## src/rtl/seg_uart_tx_if.sv

```systemverilog
// Handshake bundle carrying 7-segment codes into the UART transmitter.
interface seg_uart_tx_if;
    logic [6:0] seg_in;
    logic       seg_valid;
    logic       seg_ready;

    modport master (output seg_in, output seg_valid, input seg_ready);
    modport slave  (input seg_in, input seg_valid, output seg_ready);
endinterface

```

## src/rtl/seg_uart_tx.sv

```systemverilog
// Decodes 7-segment digit codes to ASCII, queues them and sends each as an 8N1 UART frame.
//   state   | meaning
//   S_IDLE  | line high, waiting for a queued character
//   S_START | start bit (low) on the line
//   S_DATA  | data bits, LSB first
//   S_STOP  | stop bit (high); chains straight into the next start bit if queued
module seg_uart_tx #(
    parameter int DELAY_FRAMES = 234,
    parameter int FIFO_DEPTH   = 4
) (
    input  logic          clk,
    input  logic          rst,
    seg_uart_tx_if.slave  seg,
    output logic          uart_tx,
    output logic          busy,
    output logic          err
);
    localparam int          AW       = (FIFO_DEPTH > 1) ? $clog2(FIFO_DEPTH) : 1;
    localparam logic [15:0] CNT_LAST = 16'(DELAY_FRAMES - 1);

    typedef enum logic [1:0] {S_IDLE, S_START, S_DATA, S_STOP} state_t;

    state_t      state_q;
    logic [15:0] cnt_q;
    logic [2:0]  bit_q;
    logic [7:0]  shift_q;
    logic        tx_q;
    logic        err_q;
    logic [7:0]  mem_q [FIFO_DEPTH];
    logic [AW:0] wr_ptr_q;
    logic [AW:0] rd_ptr_q;

    logic        empty;
    logic        full;
    logic        push;
    logic        pop;
    logic [7:0]  head;
    logic [7:0]  ascii_d;
    logic        bad_d;

    always_comb begin
        ascii_d = 8'h3F;
        bad_d   = 1'b0;
        case (seg.seg_in)
            7'b0111111: ascii_d = 8'h30;
            7'b0001001: ascii_d = 8'h31;
            7'b1011110: ascii_d = 8'h32;
            7'b1011011: ascii_d = 8'h33;
            7'b1101001: ascii_d = 8'h34;
            7'b1110011: ascii_d = 8'h35;
            7'b1110111: ascii_d = 8'h36;
            7'b0011001: ascii_d = 8'h37;
            7'b1111111: ascii_d = 8'h38;
            7'b1111011: ascii_d = 8'h39;
            default:    bad_d   = 1'b1;
        endcase
    end

    // Extra pointer MSB distinguishes full from empty when the index bits match.
    assign empty = (wr_ptr_q == rd_ptr_q);
    assign full  = (wr_ptr_q[AW] != rd_ptr_q[AW]) &&
                   (wr_ptr_q[AW-1:0] == rd_ptr_q[AW-1:0]);
    assign head  = mem_q[rd_ptr_q[AW-1:0]];

    assign seg.seg_ready = !full;
    assign push = seg.seg_valid && !full;
    assign pop  = !empty && ((state_q == S_IDLE) ||
                             ((state_q == S_STOP) && (cnt_q == CNT_LAST)));

    always_ff @(posedge clk) begin
        if (push && !rst) begin
            mem_q[wr_ptr_q[AW-1:0]] <= ascii_d;
        end
    end

    always_ff @(posedge clk) begin
        if (rst) begin
            wr_ptr_q <= '0;
            rd_ptr_q <= '0;
        end else begin
            if (push) wr_ptr_q <= wr_ptr_q + 1'b1;
            if (pop)  rd_ptr_q <= rd_ptr_q + 1'b1;
        end
    end

    always_ff @(posedge clk) begin
        if (rst) begin
            state_q <= S_IDLE;
            cnt_q   <= '0;
            bit_q   <= '0;
            shift_q <= '0;
            tx_q    <= 1'b1;
            err_q   <= 1'b0;
        end else begin
            err_q <= push && bad_d;
            case (state_q)
                S_IDLE: begin
                    tx_q <= 1'b1;
                    if (!empty) begin
                        shift_q <= head;
                        tx_q    <= 1'b0;
                        cnt_q   <= '0;
                        bit_q   <= '0;
                        state_q <= S_START;
                    end
                end
                S_START: begin
                    if (cnt_q == CNT_LAST) begin
                        cnt_q   <= '0;
                        tx_q    <= shift_q[0];
                        state_q <= S_DATA;
                    end else begin
                        cnt_q <= cnt_q + 16'd1;
                    end
                end
                S_DATA: begin
                    if (cnt_q == CNT_LAST) begin
                        cnt_q <= '0;
                        if (bit_q == 3'd7) begin
                            tx_q    <= 1'b1;
                            state_q <= S_STOP;
                        end else begin
                            bit_q   <= bit_q + 3'd1;
                            tx_q    <= shift_q[1];
                            shift_q <= {1'b1, shift_q[7:1]};
                        end
                    end else begin
                        cnt_q <= cnt_q + 16'd1;
                    end
                end
                S_STOP: begin
                    if (cnt_q == CNT_LAST) begin
                        cnt_q <= '0;
                        if (!empty) begin
                            shift_q <= head;
                            tx_q    <= 1'b0;
                            bit_q   <= '0;
                            state_q <= S_START;
                        end else begin
                            state_q <= S_IDLE;
                        end
                    end else begin
                        cnt_q <= cnt_q + 16'd1;
                    end
                end
                default: state_q <= S_IDLE;
            endcase
        end
    end

    assign uart_tx = tx_q;
    assign err     = err_q;
    assign busy    = (state_q != S_IDLE) || !empty;
endmodule

```

## src/flat_wrapper.sv

```systemverilog
// flat-port wrapper written by rule: the top's interface ports become plain ports
module seg_uart_tx_flat 
#(
    parameter int DELAY_FRAMES = 234,
    parameter int FIFO_DEPTH   = 4
)
  (clk, rst, uart_tx, busy, err, seg_seg_in, seg_seg_valid, seg_seg_ready);
  seg_uart_tx_if seg_i ();
  input  logic clk;
  input  logic rst;
  output logic uart_tx;
  output logic busy;
  output logic err;
  input wire logic [$bits(seg_i.seg_in)-1:0] seg_seg_in;
  input wire logic [$bits(seg_i.seg_valid)-1:0] seg_seg_valid;
  output wire logic [$bits(seg_i.seg_ready)-1:0] seg_seg_ready;
  assign seg_i.seg_in = seg_seg_in;
  assign seg_i.seg_valid = seg_seg_valid;
  assign seg_seg_ready = seg_i.seg_ready;
  seg_uart_tx #(.DELAY_FRAMES(DELAY_FRAMES), .FIFO_DEPTH(FIFO_DEPTH)) u_core (.clk(clk), .rst(rst), .seg(seg_i), .uart_tx(uart_tx), .busy(busy), .err(err));
endmodule
```

## config.mk

```make
export PLATFORM = ihp-sg13g2
export DESIGN_NAME = seg_uart_tx_flat
export DESIGN_NICKNAME = d
export VERILOG_FILES = /design/src/rtl/seg_uart_tx_if.sv /design/src/rtl/seg_uart_tx.sv /design/src/flat_wrapper.sv
export SDC_FILE = /design/constraint.sdc
export NUM_CORES = 1
export LEC_CHECK = 0
export BUFFER_PORTS_ARGS = -buffer_cell sg13g2_buf_2
export CELL_PAD_IN_SITES_DETAIL_PLACEMENT = 1
export CELL_PAD_IN_SITES_GLOBAL_PLACEMENT = 2
export CORE_MARGIN = 20
export CORE_UTILIZATION = 30
export CTS_CLUSTER_DIAMETER = 100
export DETAILED_ROUTE_END_ITERATION = 12
export PLACE_DENSITY = 0.73
export SLEW_MARGIN = 20
export SYNTH_ARGS = -nofsm -noshare
export SYNTH_HDL_FRONTEND = slang
export SYNTH_SLANG_ARGS = --single-unit
```

## constraint.sdc

```tcl
create_clock -name clk -period 2.6 [get_ports clk]
set_input_delay 0.52 -clock clk [delete_from_list [all_inputs] [get_ports clk]]
set_output_delay 0.52 -clock clk [all_outputs]
set_load 0.01 [all_outputs]
```

## ihp-sg13g2_excerpts/config.mk

```make
# From ihp-sg13g2/config.mk (excerpt)
# The design's config.mk overrides what is set with ?=.
export DONT_USE_CELLS += \
sg13g2_lgcp_1 \
sg13g2_sighold \
sg13g2_slgcp_1 \
sg13g2_dfrbp_2
export IO_PLACER_V ?= Metal2
export IO_PLACER_H ?= Metal3
export MIN_ROUTING_LAYER    ?= Metal2
export MAX_ROUTING_LAYER    ?= Metal5
```

## ihp-sg13g2_excerpts/tech.lef

```lef
# From ihp-sg13g2/lef/sg13g2_tech.lef (excerpt)
LAYER Metal2
  TYPE ROUTING ;
  DIRECTION VERTICAL ;
  PITCH 0.48 ;
  WIDTH 0.20 ;
END Metal2
LAYER Metal3
  TYPE ROUTING ;
  DIRECTION HORIZONTAL ;
  PITCH 0.42 ;
  WIDTH 0.20 ;
END Metal3
LAYER Metal4
  TYPE ROUTING ;
  DIRECTION VERTICAL ;
  PITCH 0.48 ;
  WIDTH 0.20 ;
END Metal4
LAYER Metal5
  TYPE ROUTING ;
  DIRECTION HORIZONTAL ;
  PITCH 0.42 ;
  WIDTH 0.20 ;
END Metal5
# From ihp-sg13g2/lef/sg13g2_stdcell.lef (excerpt)
SITE CoreSite
  CLASS CORE ;
  SIZE 0.48 BY 3.78 ;
END CoreSite
```

## ihp-sg13g2_excerpts/setRC.tcl

```tcl
# From ihp-sg13g2/setRC.tcl (excerpt)
# kohm/um and pF/um, for estimates until the routed wires are extracted.
set_layer_rc -layer Metal2 -resistance 2.53519E-03 -capacitance 1.69121E-04
set_layer_rc -layer Metal3 -resistance 1.54329E-03 -capacitance 1.82832E-04
set_layer_rc -layer Metal4 -resistance 6.31424E-04 -capacitance 1.66454E-04
set_layer_rc -layer Metal5 -resistance 6.84051E-04 -capacitance 8.57431E-05
set_wire_rc -signal -resistance 2.07259E-03 -capacitance 1.73072E-04
set_wire_rc -clock -resistance 2.48603E-03 -capacitance 1.44812E-04
```

## ihp-sg13g2_excerpts/cells.lib

```liberty
/* Parts of the Liberty data used for synthesis and timing (excerpt, values as in the source).
   Cells: for some kinds of gate, the type with the most total area after synthesis (run 1). Some
   cells of the worst setup path after layout (run 1) are included. Delay tables are given for some
   arcs of that path. The other tables are samples, cut to their first index points. Everything else
   is left out. */
/* ihp-sg13g2/lib/sg13g2_stdcell_typ_1p20V_25C.lib */
library (sg13g2_stdcell_typ_1p20V_25C) {
  delay_model : table_lookup;
  capacitive_load_unit (1,pf);
  leakage_power_unit : "1pW";
  time_unit : "1ns";
  voltage_unit : "1V";
  input_threshold_pct_fall : 50;
  input_threshold_pct_rise : 50;
  nom_temperature : 25;
  nom_voltage : 1.2;
  output_threshold_pct_fall : 50;
  output_threshold_pct_rise : 50;
  slew_lower_threshold_pct_fall : 20;
  slew_lower_threshold_pct_rise : 20;
  slew_upper_threshold_pct_fall : 80;
  slew_upper_threshold_pct_rise : 80;
  operating_conditions (sg13g2_stdcell_typ_1p20V_25C) {
    process : 1;
    temperature : 25;
    voltage : 1.2;
  }
  lu_table_template (TIMING_DELAY_7x7ds1) {
    variable_1 : input_net_transition;
    variable_2 : total_output_net_capacitance;
  }
  power_lut_template (passive_POWER_7x1ds1) {
    variable_1 : input_transition_time;
  }
  cell (sg13g2_a21oi_1) {
    area : 9.072;
    cell_leakage_power : 114.477;
    pin (Y) {
      direction : "output";
      function : "!((A1*A2)+B1)";
    }
    pin (A1) {
      direction : "input";
      capacitance : 0.00301392;
    }
    pin (A2) {
      direction : "input";
      capacitance : 0.00304949;
    }
    pin (B1) {
      direction : "input";
      capacitance : 0.00287829;
    }
  }
  cell (sg13g2_dfrbpq_1) {
    area : 48.9888;
    cell_leakage_power : 510.516;
    pin (Q) {
      direction : "output";
      function : "IQ";
      timing () {
        related_pin : "CLK";
        timing_sense : non_unate;
        timing_type : rising_edge;
        cell_rise (TIMING_DELAY_7x7ds1) {
          index_1 ("0.0186, 0.0966, 0.174, 0.3294, 0.6408, 1.263, 2.5074");
          index_2 ("0.001, 0.0234, 0.039, 0.0648, 0.108, 0.18, 0.3");
          values ( \
            "0.156312, 0.221556, 0.264872, 0.336742, 0.456284, 0.655461, 0.98727", \
            "0.193883, 0.259702, 0.303134, 0.374646, 0.494267, 0.693571, 1.02603", \
            "0.219552, 0.28525, 0.328671, 0.400172, 0.519756, 0.718981, 1.05283", \
            "0.258003, 0.323679, 0.367198, 0.438686, 0.558207, 0.75734, 1.0894", \
            "0.313349, 0.378983, 0.422406, 0.494019, 0.613563, 0.812697, 1.14462", \
            "0.389671, 0.455303, 0.498808, 0.570266, 0.689911, 0.889149, 1.22102", \
            "0.492522, 0.55849, 0.601935, 0.673454, 0.793027, 0.992345, 1.32417" \
          );
        }
      }
    }
    pin (CLK) {
      direction : "input";
      capacitance : 0.00276968;
      internal_power () {
        rise_power (passive_POWER_7x1ds1) {
          index_1 ("0.0186, 0.0966");
          values ( \
            "0.0110468, 0.0106605" \
          );
        }
      }
    }
    pin (D) {
      direction : "input";
      capacitance : 0.00141962;
    }
    pin (RESET_B) {
      direction : "input";
      capacitance : 0.00508666;
    }
    ff (IQ,IQN) {
      clear : "RESET_B'";
      clocked_on : "CLK";
      next_state : "D";
    }
  }
  cell (sg13g2_mux2_1) {
    area : 18.144;
    cell_leakage_power : 246.339;
    pin (X) {
      direction : "output";
      function : "(!S*A0)+(S*A1)";
    }
    pin (A0) {
      direction : "input";
      capacitance : 0.00278055;
    }
    pin (A1) {
      direction : "input";
      capacitance : 0.00288461;
    }
    pin (S) {
      direction : "input";
      capacitance : 0.00505031;
    }
  }
  cell (sg13g2_nand2_1) {
    area : 7.2576;
    cell_leakage_power : 81.2456;
    pin (Y) {
      direction : "output";
      function : "!(A*B)";
    }
    pin (A) {
      direction : "input";
      capacitance : 0.00288593;
    }
    pin (B) {
      direction : "input";
      capacitance : 0.00297812;
    }
  }
  cell (sg13g2_nor2_2) {
    area : 10.8864;
    pin (Y) {
      direction : "output";
      function : "!(A+B)";
      timing () {
        related_pin : "B";
        timing_sense : negative_unate;
        timing_type : combinational;
        cell_rise (TIMING_DELAY_7x7ds1) {
          index_1 ("0.0186, 0.0966, 0.174, 0.3294, 0.6408, 1.263, 2.5074");
          index_2 ("0.001, 0.0234, 0.039, 0.0648, 0.108, 0.18, 0.3");
          values ( \
            "0.0310609, 0.0993172, 0.144975, 0.219761, 0.344584, 0.552478, 0.899323", \
            "0.0515849, 0.133242, 0.179925, 0.255235, 0.380412, 0.588677, 0.935714", \
            "0.062146, 0.161613, 0.212425, 0.289809, 0.415365, 0.623506, 0.970105", \
            "0.0767924, 0.204997, 0.266687, 0.354271, 0.486423, 0.696637, 1.04305", \
            "0.0960221, 0.26652, 0.346924, 0.456857, 0.612191, 0.839146, 1.19266", \
            "0.121341, 0.34647, 0.454533, 0.599503, 0.797765, 1.07213, 1.46405", \
            "0.153764, 0.45101, 0.594452, 0.790402, 1.05603, 1.41106, 1.90204" \
          );
        }
      }
    }
    pin (A) {
      direction : "input";
      capacitance : 0.00580332;
    }
    pin (B) {
      direction : "input";
      capacitance : 0.00560432;
    }
  }
  cell (sg13g2_xnor2_1) {
    area : 14.5152;
    pin (Y) {
      direction : "output";
      function : "!(A^B)";
      timing () {
        related_pin : "A";
        timing_sense : non_unate;
        timing_type : combinational;
        cell_rise (TIMING_DELAY_7x7ds1) {
          index_1 ("0.0186, 0.0966, 0.174, 0.3294, 0.6408, 1.263, 2.5074");
          index_2 ("0.001, 0.0234, 0.039, 0.0648, 0.108, 0.18, 0.3");
          values ( \
            "0.0543961, 0.186415, 0.276347, 0.425112, 0.673708, 1.0878, 1.77715", \
            "0.0819378, 0.218583, 0.308879, 0.457737, 0.706543, 1.12047, 1.81123", \
            "0.0990472, 0.246367, 0.337443, 0.486359, 0.735361, 1.15033, 1.8393", \
            "0.12188, 0.295512, 0.392438, 0.544284, 0.793939, 1.20834, 1.89846", \
            "0.150674, 0.374493, 0.486539, 0.652652, 0.911142, 1.32857, 2.01918", \
            "0.186094, 0.487448, 0.627663, 0.825129, 1.11529, 1.55645, 2.25615", \
            "0.232454, 0.638056, 0.827124, 1.08221, 1.43543, 1.94333, 2.70026" \
          );
        }
      }
    }
    pin (A) {
      direction : "input";
      capacitance : 0.00562179;
    }
    pin (B) {
      direction : "input";
      capacitance : 0.00508831;
    }
  }
}
```

* Use of the excerpt's cells after synthesis (run 1)
** Cells by type
- dfrbpq_1 :: number 55, area of all instances 2694.4 um2
- mux2_1 :: number 21, area of all instances 381.0 um2
- nand2_1 :: number 38, area of all instances 275.8 um2
- a21oi_1 :: number 30, area of all instances 272.2 um2
- xnor2_1 :: number 6, area of all instances 87.1 um2
- nor2_2 :: number 1, area of all instances 10.9 um2
- other types (27) :: number 223, area of all instances 2216.9 um2
- all cells :: number 374, area of all instances 5938.2 um2

* Worst setup path after layout (run 1), arc by arc
With extracted wires. A load is pins plus wire; the timer also models wire resistance, so a delay can differ from the table's value at that load.
** Launch
- Kind :: reg-to-output
- Launch clock arrival :: 0.1738 ns
** Arcs
- dfrbpq_1 :: timing arc CLK -> Q, edges rise -> rise, wire delay to the input 0.0000 ns, input transition 0.0304 ns, output load 0.0322 pF, cell delay 0.2517 ns, arrival at the output 0.4255 ns
- xnor2_1 :: timing arc A -> Y, edges rise -> rise, wire delay to the input 0.0002 ns, input transition 0.1360 ns, output load 0.0112 pF, cell delay 0.1554 ns, arrival at the output 0.5812 ns
- nand3_1 :: timing arc B -> Y, edges rise -> fall, wire delay to the input 0.0000 ns, input transition 0.1265 ns, output load 0.0407 pF, cell delay 0.3389 ns, arrival at the output 0.9200 ns
- nor2_2 :: timing arc B -> Y, edges fall -> rise, wire delay to the input 0.0008 ns, input transition 0.3483 ns, output load 0.0502 pF, cell delay 0.3097 ns, arrival at the output 1.2306 ns
- inv_1 :: timing arc A -> Y, edges rise -> fall, wire delay to the input 0.0010 ns, input transition 0.2664 ns, output load 0.0031 pF, cell delay 0.0698 ns, arrival at the output 1.3015 ns
- buf_2 :: timing arc A -> X, edges fall -> fall, wire delay to the input 0.0000 ns, input transition 0.0529 ns, output load 0.0121 pF, cell delay 0.0920 ns, arrival at the output 1.3935 ns
** End of the path
- Arrival time :: 1.3937 ns
- Required time :: 2.0800 ns
- Slack :: 0.6863 ns

==> results of run 1 <==
==> power by group through the flow <==
stage | Sequential [uW] | Combinational (uW) | Clock [uW]
after floorplan | 1450 | 477 | 0
after global placement | 1480 | 602 | 0
after detailed placement | 1490 | 605 | 0
after CTS | 1470 | 610 | 491
after global routing | 1490 | 676 | 516
final | 1470 | 606 | 472
==> metal layers <==
layer	GRT usage [%]	vias up
Metal3	7.96	11
Metal5	0	-
Metal2	11.4	1238
Metal1	-	1472
Metal4	0	0
==> critical path: stages, from the launching register on <==
cell	delay [ps]
dfrbpq_1	250
xnor2_1	160
nand3_1	340
nor2_2	310
inv_1	70
buf_2	90
==> per-stage QoR <==
step,hold slack (ps),std cells
2_1_floorplan,262,428
3_3_place_gp,274,439
3_5_place_dp,279,439
4_1_cts,289,449
5_1_grt,320,449
6_report,287,449
==> cells by family (layout without fill, tap and decap cells) <==
family          Yosys count  count (layout)
simple gates            172             172
flops                    55              55
compound gates           72              72
other cells               1              55
buf+inv                  40              61
mux                      25              25
xor+xnor                  9               9
==> final timing paths <==
kind | start | endpoint | slack [ps] | cells past startpoint
worst max register to register | u_core.wr_ptr_q[1] | u_core.cnt_q[15] | 1010 | 5
worst max-delay path | u_core.wr_ptr_q[1] | busy | 690 | 5
worst min register to register | u_core.mem_q[0][3] | u_core.mem_q[0][3] | 290 | 2
worst min-delay path | u_core.mem_q[0][3] | u_core.mem_q[0][3] | 290 | 2
==> flip-flops by register name, indices dropped and copies added, names as in the netlist, named ones only <==
signal,count
u_core.shift_q,8
u_core.mem_q,16
u_core.wr_ptr_q,3
u_core.state_q,2
u_core.rd_ptr_q,3
u_core.uart_tx,1
u_core.cnt_q,16
u_core.err,1
u_core.bit_q,3
==> placed cells by master, fill, tap and decap left out, types with 2 or more instances in the layout <==
cell type,count
a21o_1,4
a21oi_1,30
a221oi_1,6
a22oi_1,8
and2_1,8
and3_1,5
and4_1,5
buf_1,18
buf_2,13
buf_8,9
dfrbpq_1,55
inv_1,21
mux2_1,21
mux4_1,4
nand2_1,38
nand2b_1,5
nand3_1,26
nand3b_1,3
nand4_1,7
nor2_1,25
nor2b_1,13
nor3_1,14
nor4_1,8
nor4_2,2
o21ai_1,24
or2_1,5
or4_1,4
tiehi,55
xnor2_1,6
xor2_1,3
==> layout make-up <==
class / count / area (um^2) / share of cell area [%]
flip-flops and latches: 55 / 2690 / 40.6
multi-input cells: 278 / 2970 / 44.8
repair buffers: 31 / 249 / 3.74
inverters: 20 / 109 / 1.64
clock inverters: 1 / 5.44 / 0.0820
clock buffers: 9 / 212 / 3.20
tie cells: 55 / 399 / 6.01
==> results.cfg, run 1 <==
[synth]
synth_comb_area_leader = simple AND/OR/NAND/NOR gates
syn_inst = 374
yosys.area_share.simple_pct = 26.8
syn_area_um2 = 5940
ys_types = 33
syn_area_per_cell_um2 = 15.9
synth_compound_area_share_pct = 12.0
ys.flop_type = dfrbpq_1
yosysSeqAreaShare_pct = 45.4
synthMuxAreaShare_pct = 8.98
yosys.area.top_type = dfrbpq_1
synth_seq_cells = 55
synth_common_cells = dfrbpq_1 (55), nand2_1 (38), a21oi_1 (30)
synth_top_area_share_pct = 45.4
synthXorXnorAreaFrac_pct = 2.20
synth.most_common_cell = dfrbpq_1
synthTopCellsByArea = dfrbpq_1 (45%), mux2_1 (6.4%), nand2_1 (4.6%)
ys_warn_count = 1

[min_path]
hold_class = reg2reg

[finish]
area_growth_pct = 11.8
final_nets = 460
fin_area_um2 = 6640
finalCoreUtilization_pct = 34.8
fill_cells = 1390
diodes = 0
drive_gt1_share_pct = 6.01

[place]
dp_slack_ps = 855
port-buffer-count = 13
place_area_um2 = 6420
hpwl_um = 8310
place_congestion = 0.494

[timing]
rsz0062_at_grt = no
min_period_ps = 1910
hold_violations = 0
fin_tns_setup_ps = 0
setup_viol = 0
period_share_pct = 73.6
setup_ws_ps = 686
drv_fanout = 0
timing.fmax_ghz = 0.523
slew_headroom_pct = 80.1
fin_worst_skew_ps = 3.51
slew_violations = 0
tightestPinTransition_ps = 498

[floorplanning]
die_w_um = 181
fp-row-count = 36
core_area_um2 = 19100
die_y_um = 181
io_pins = 14
start_util_pct = 31.1
n_tap_cell = 0
die_area_um2 = 32700

[setup_path]
path_class = reg2out
cp_data_required_time_ps = 2080
cp_max_fo = 8
worst_ep_arrival_time_ps = 1390
end_kind = primary output
critPathLaunchType = flip-flop

[drt]
antenna_left = 0
routed.top_layer = Metal4
routedLengthmetal2_um = 5890
drtIter0Drc = 97
post_drt_wl_per_cell_um = 24.8
route.metal3.wl_um = 5200
drc_errors = 0
wirelength_um = 11100
first_pass_iters = 4
avgViaCountPerCell = 6.06
vias = 2721
wl_metal4_um = 50

[pwr]
combPwrFrac_pct = 23.8
vdd_drop_max_v = 0.00205
fin_total_pwr_uw = 2550
leakage_uw = 0.760
power.share.clock_pct = 18.5
switchingPower_uw = 641
netSwitchingFraction_pct = 25.1
p_int_uw = 1910
powerDensity_nw_per_um2 = 384
p_seq_share_pct = 57.7

[clock_network]
hold_buffers = 0
cts_tree = done
clk_path_buf_depth = 2
cts_htree_levels = 3
cts_root_buf = buf_8
clkTransAtPathRegs_ps = 30
cts.sinks = 55
postCtsSetupRepairBufs = 0
post_cts_resized = 0
clk_latency_ps = 180
cts_buffers = 9

[global_route]
grt_overflow_total = 0
antenna_found_initial = 0
grt_pass1_vias = 2947
grt_first_pass_wirelength_um = 18200
grt_max_degree = 9
grt_use_total_pct = 4.75

[outcome]
status = finished, final reports clean

[flow_run]
maxCapViolCount = 0
Note: power is estimated with default switching activity, not from simulation.
==> run 2: changes to the inputs <==
--- a/config.mk
+++ b/config.mk
@@ -12,7 +12,7 @@
 export CORE_UTILIZATION = 30
 export CTS_CLUSTER_DIAMETER = 100
 export DETAILED_ROUTE_END_ITERATION = 12
-export PLACE_DENSITY = 0.73
+export PLACE_DENSITY = 0.75
 export SLEW_MARGIN = 20
 export SYNTH_ARGS = -nofsm -noshare
 export SYNTH_HDL_FRONTEND = slang
==> constraint.sdc (replaced) <==
create_clock -name clk -period 1.55 [get_ports clk]
set_input_delay 0.31 -clock clk [delete_from_list [all_inputs] [get_ports clk]]
set_output_delay 0.31 -clock clk [all_outputs]
set_load 0.01 [all_outputs]
==> run 2 against run 1 <==
  * Die area unchanged
  * Combinational power rose by 75%
  * Global-route usage up 0.083 points
  * Critical path depth grew 2
  * Worst setup slack worse by 550 ps
==> results.cfg, run 2 (same netlist as run 1, synthesis figures left out) <==
[outcome]
status = finished, final reports clean

[finish]
area_growth_pct = 13.9
regArea_um2 = 2700
multi_input_area_um2 = 2970
final_cells = 465
fill_cells = 1400
drive_gt1_share_pct = 6.45
diodes = 0
final_nets = 476
layout_commonest_cell = tiehi
finalCoreUtilization_pct = 35.5
final_cell_mix = tiehi (55), dfrbpq_1 (53), nand2_1 (38), buf_1 (33), a21oi_1 (30)

[drt]
avgViaCountPerCell = 6.00
wirelength_um = 11200
first_pass_iters = 4
antenna_left = 0
post_drt_wl_per_cell_um = 24.1
drtIter0Drc = 107
vias = 2788
drc_errors = 0

[timing]
fin_tns_setup_ps = 0
fin_worst_skew_ps = 6.10
tightestPinTransition_ps = 338
timing.fmax_ghz = 0.707
slew_headroom_pct = 86.5
setup_viol = 0
hold_violations = 0
drv_fanout = 0
period_share_pct = 91.2
rsz0062_at_grt = no
slew_violations = 0
fin_hold_ws_ps = 287
min_period_ps = 1410

[setup_path]
critPathLaunchType = flip-flop
crit_buf_inv = 4
path_class = reg2out
crit_family = buffers and inverters
cp_data_required_time_ps = 1240
cp_max_fo = 8
critPathMaxStageDelay_ps = 240
r2r-end = u_core.cnt_q[9]
cpMaxStageDelayCell = dfrbpq_1
end_kind = primary output
crit_chain = xnor2_1, nand3_1, buf_2, buf_1, nor2_2, inv_1, buf_2
ff2ff_setup_slack_ps = 180
r2r_start = u_core.wr_ptr_q[0]
worst_ep_arrival_time_ps = 1100
cp_common_cell = buf_2
reg2reg_depth = 8

[clock_network]
clk_path_buf_depth = 2
hold_buffers = 0
cts_htree_levels = 3
cts_buffers = 9
clkTransAtPathRegs_ps = 30
clk_latency_ps = 180
cts_tree = done
cts.sinks = 55
cts_root_buf = buf_8

[min_path]
min_to = u_core.mem_q[2][3]
hold_class = reg2reg
min-delay-start = u_core.mem_q[2][3]
min_path_cells = 2

[place]
hpwl_um = 8680
place_congestion = 0.502
dp_cells = 454
port-buffer-count = 13

[global_route]
grt_max_degree = 9
grt_first_pass_wirelength_um = 18600
grt_overflow_total = 0
grt_use_total_pct = 4.83
grt_pass1_vias = 3045
antenna_found_initial = 0

[pwr]
powerDensity_nw_per_um2 = 638
fin_total_pwr_uw = 4320
vdd_drop_max_v = 0.00526
leakage_uw = 0.747

[floorplanning]
core_area_um2 = 19100
die_y_um = 181
die_area_um2 = 32700
fp-row-count = 36
io_pins = 14
n_tap_cell = 0
start_util_pct = 31.1
die_w_um = 181

[flow_run]
maxCapViolCount = 0
run 2: report_power, final:
group          total [uW]  internal (uW)  switching, uW
Sequential           2480           2320            158
Clock                 777            429            347
Combinational        1060            485            574
run 2: final cells by class:
class                      count  area share (%)
clock inverter                 1          0.0805
timing repair buffer          47            5.42
multi-input combinational    278            43.9
inverter                      20            1.61
sequential                    55            39.9
clock buffer                   9            3.14
tie                           55            5.90
run 2: per-layer routing:
metal   global-route usage [%]  up-vias  wire [um]
Metal1                       -     1509          -
Metal4                       0        0         79
Metal5                       0        -          0
Metal2                    11.4     1266       5790
Metal3                    8.26       13       5330
run 2: timing repair:
item | 4_1_cts | 5_1_grt
hold endpoints to repair | 0 | 0
gates resized for setup | 0 | 3
setup buffers | 0 | 1
endpoints found under the setup margin | 0 | 1
run 2: how the worst max path moves through the flow:
stage / slack, ps / depth (start not counted) / start / endpoint
finish: 140 / 7 / u_core.wr_ptr_q[0] / busy
global route: 20 / 7 / u_core.wr_ptr_q[0] / busy
global placement: 190 / 8 / u_core.rd_ptr_q[1] / u_core.cnt_q[9]
detailed placement: 130 / 8 / u_core.wr_ptr_q[1] / u_core.cnt_q[9]
CTS: 40 / 7 / u_core.rd_ptr_q[1] / busy
floorplan: 350 / 5 / u_core.wr_ptr_q[1] / busy
run 2: through the flow:
| stage | instance area (um^2) | worst slack, ps |
|---|---|---|
| global placement | 6530 | 188 |
| floorplan | 6330 | 352 |
| global route | 6760 | 17.1 |
| finish | 6760 | 136 |
| CTS | 6750 | 44.7 |
| detailed placement | 6530 | 128 |
run 2: worst min-delay path: stages, from the launching register on:
cell	delay (ps)
dfrbpq_1	180
nand2_1	40
o21ai_1	40
==> run 3: changes to the inputs <==
--- a/config.mk
+++ b/config.mk
@@ -5,6 +5,7 @@
 export SDC_FILE = /design/constraint.sdc
 export NUM_CORES = 1
 export LEC_CHECK = 0
+export ABC_AREA = 1
 export BUFFER_PORTS_ARGS = -buffer_cell sg13g2_buf_2
 export CELL_PAD_IN_SITES_DETAIL_PLACEMENT = 1
 export CELL_PAD_IN_SITES_GLOBAL_PLACEMENT = 2
@@ -12,7 +13,7 @@
 export CORE_UTILIZATION = 30
 export CTS_CLUSTER_DIAMETER = 100
 export DETAILED_ROUTE_END_ITERATION = 12
-export PLACE_DENSITY = 0.75
+export PLACE_DENSITY = 0.77
 export SLEW_MARGIN = 20
 export SYNTH_ARGS = -nofsm -noshare
 export SYNTH_HDL_FRONTEND = slang
==> run 3 against run 2 <==
  * Synthesized area shrank 12%
  * Hold slack lost 7.8 ps
  * Non-clock buffer count shrank 2
  * Worst setup slack lost 83 ps
  * Clock skew shrank 1.6 ps
  * Largest cell class is now registers
==> results.cfg, run 3 <==
[drt]
avgViaCountPerCell = 5.42
post_drt_wl_per_cell_um = 20.2
drtIter0Drc = 37
drc_errors = 0
route.metal3.wl_um = 4350
first_pass_iters = 4
antenna_left = 0
vias = 2491
wl_metal4_um = 31
routedLengthmetal2_um = 4920
wirelength_um = 9300

[synth]
ys.flop_type = dfrbpq_1
synth_top_area_share_pct = 51.8
syn_area_um2 = 5200
yosys.area.top_type = dfrbpq_1
syn_inst = 358
syn_area_per_cell_um2 = 14.5
ys_types = 27
synth_common_cells = dfrbpq_1 (55), inv_1 (54), nor2_1 (51)
yosysSeqAreaShare_pct = 51.8
synth.most_common_cell = dfrbpq_1
synth_seq_cells = 55
synthTopCellsByArea = dfrbpq_1 (52%), nor2_1 (7.1%), a21oi_1 (6.8%)
ys_warn_count = 1

[finish]
drive_gt1_share_pct = 7.61
diodes = 0
final_cell_mix = inv_1 (55), tiehi (55), dfrbpq_1 (53), nor2_1 (50), nand2_1 (43)
regArea_um2 = 2700
fill_cells = 1271
fin_area_um2 = 6040
final_nets = 471
multi_input_area_um2 = 2160
area_growth_pct = 16.2

[clock_network]
cts_htree_levels = 3
clk_latency_ps = 240
cts_buffers = 9
cts_tree = done
clk_path_buf_depth = 2
cts.sinks = 55
cts_root_buf = buf_4
hold_buffers = 0
clkTransAtPathRegs_ps = 50

[setup_path]
critPathMaxStageDelay_ps = 200
critPathLaunchType = flip-flop
cp_data_required_time_ps = 1680
crit_chain = nand2_2, nor3_2, nand3_1, nor3_2, nand3_1, nor2_2, nand2_2, nor2b_2, nand3_1, nand2_1, nor2b_2
cpMaxStageDelayCell = dfrbpq_2
crit_buf_inv = 0
cp_common_cell = nand3_1
path_class = reg2reg
cp_max_fo = 4
worst_ep_arrival_time_ps = 1620
crit_family = simple AND/OR/NAND/NOR gates
end_kind = flip-flop

[place]
hpwl_um = 7240
place_congestion = 0.472
place_area_um2 = 5840
dp_slack_ps = 15.3
port-buffer-count = 13

[timing]
tightestPinTransition_ps = 241
drv_fanout = 0
fin_worst_skew_ps = 4.53
slew_violations = 0
timing.fmax_ghz = 0.668
slew_headroom_pct = 90.4
setup_ws_ps = 52.7
min_period_ps = 1500
rsz0062_at_grt = yes
hold_violations = 0
setup_viol = 0
period_share_pct = 96.6
fin_hold_ws_ps = 279

[pwr]
leakage_uw = 0.641
powerDensity_nw_per_um2 = 636
vdd_drop_max_v = 0.00544
fin_total_pwr_uw = 3850

[min_path]
hold_class = in2reg

[floorplanning]
die_y_um = 172
die_w_um = 172
core_area_um2 = 16800
fp-row-count = 34
start_util_pct = 30.9
io_pins = 14
die_area_um2 = 29500
n_tap_cell = 0

[global_route]
grt_first_pass_wirelength_um = 15400
grt_use_total_pct = 4.55
global_route.usage.metal2_pct = 10.5
grt_max_degree = 9
grt_overflow_total = 0
antenna_found_initial = 0
top_usage_layer = Metal2
metal4_usage_pct = 0
grt_use_metal3_pct = 7.97
grt_pass1_vias = 2747

[flow_run]
maxCapViolCount = 0

[outcome]
status = finished, final reports clean
[run 3: changes by cell type after synthesis, sizes merged, moves of 7 or more]
cell and change:
nand3 -15, nand2 +7, mux2 -18, nor2 +26, inv +34, o21ai +11
and2 -8, a21oi +9, buf -13
[run 3: cell families (layout without fill, tap and decap cells)]
logic type | Yosys count | after routing | synth area share [%]
other | 1 | 55 | 0.140
muxes | 3 | 3 | 1.05
AOI/OAI and AO/OA | 86 | 86 | 15.6
and+or+nand+nor | 147 | 147 | 23.4
buffers and inverters | 61 | 109 | 6.67
xor gates and xnor gates | 5 | 5 | 1.40
DFF | 55 | 55 | 51.8
[run 3: path summary, 6_finish.rpt]
| path | slack (ps) | endpoint | startpoint | cells past startpoint |
|---|---|---|---|---|
| worst min register to register | 290 | u_core.bit_q[2] | u_core.bit_q[2] | 2 |
| worst max-delay path | 50 | u_core.cnt_q[15] | u_core.cnt_q[0] | 11 |
| worst min-delay path | 280 | u_core.wr_ptr_q[0] | seg_seg_valid | 3 |
| worst max register to register | 50 | u_core.cnt_q[15] | u_core.cnt_q[0] | 11 |
[run 3: final cells by class]
type / instances / area share (%)
tie: 55 / 6.61
clock inverter: 1 / 0.0901
inverter: 54 / 4.86
sequential: 55 / 44.7
multi-input combinational: 241 / 35.8
clock buffer: 9 / 2.16
timing repair buffer: 45 / 5.86
[run 3: routing by layer]
metal / share of wire [%] / vias up
Metal1: - / 1373
Metal4: 0.33 / 0
Metal3: 47 / 10
Metal2: 53 / 1108
Metal5: 0 / -
[run 3: worst register-to-register path, stage by stage, from the launching register on]
cell	delay (ps)
dfrbpq_2	200
nand2_2	80
nor3_2	130
nand3_1	140
nor3_2	150
nand3_1	190
nor2_2	100
nand2_2	80
nor2b_2	80
nand3_1	90
nand2_1	50
nor2b_2	90
[run 3: timing repair]
item | in CTS | in global routing
setup endpoints to repair | 0 | 5
resized for setup | 0 | 4
setup buffers | 0 | 7
[run 3: through the flow]
stage          std cells  util [%]  TNS, ps
4_1_cts              453      35.5        0
6_report             460      35.9        0
3_5_place_dp         443      34.7        0
3_3_place_gp         443      34.7        0
2_1_floorplan        412         -        0
5_1_grt              460      35.9     -112
[run 3: power breakdown]
group / total (uW) / switching, uW / internal, uW
Sequential: 2330 / 91.5 / 2240
Clock: 521 / 304 / 216
Combinational: 995 / 649 / 346
Total: 3850 / 1040 / 2800
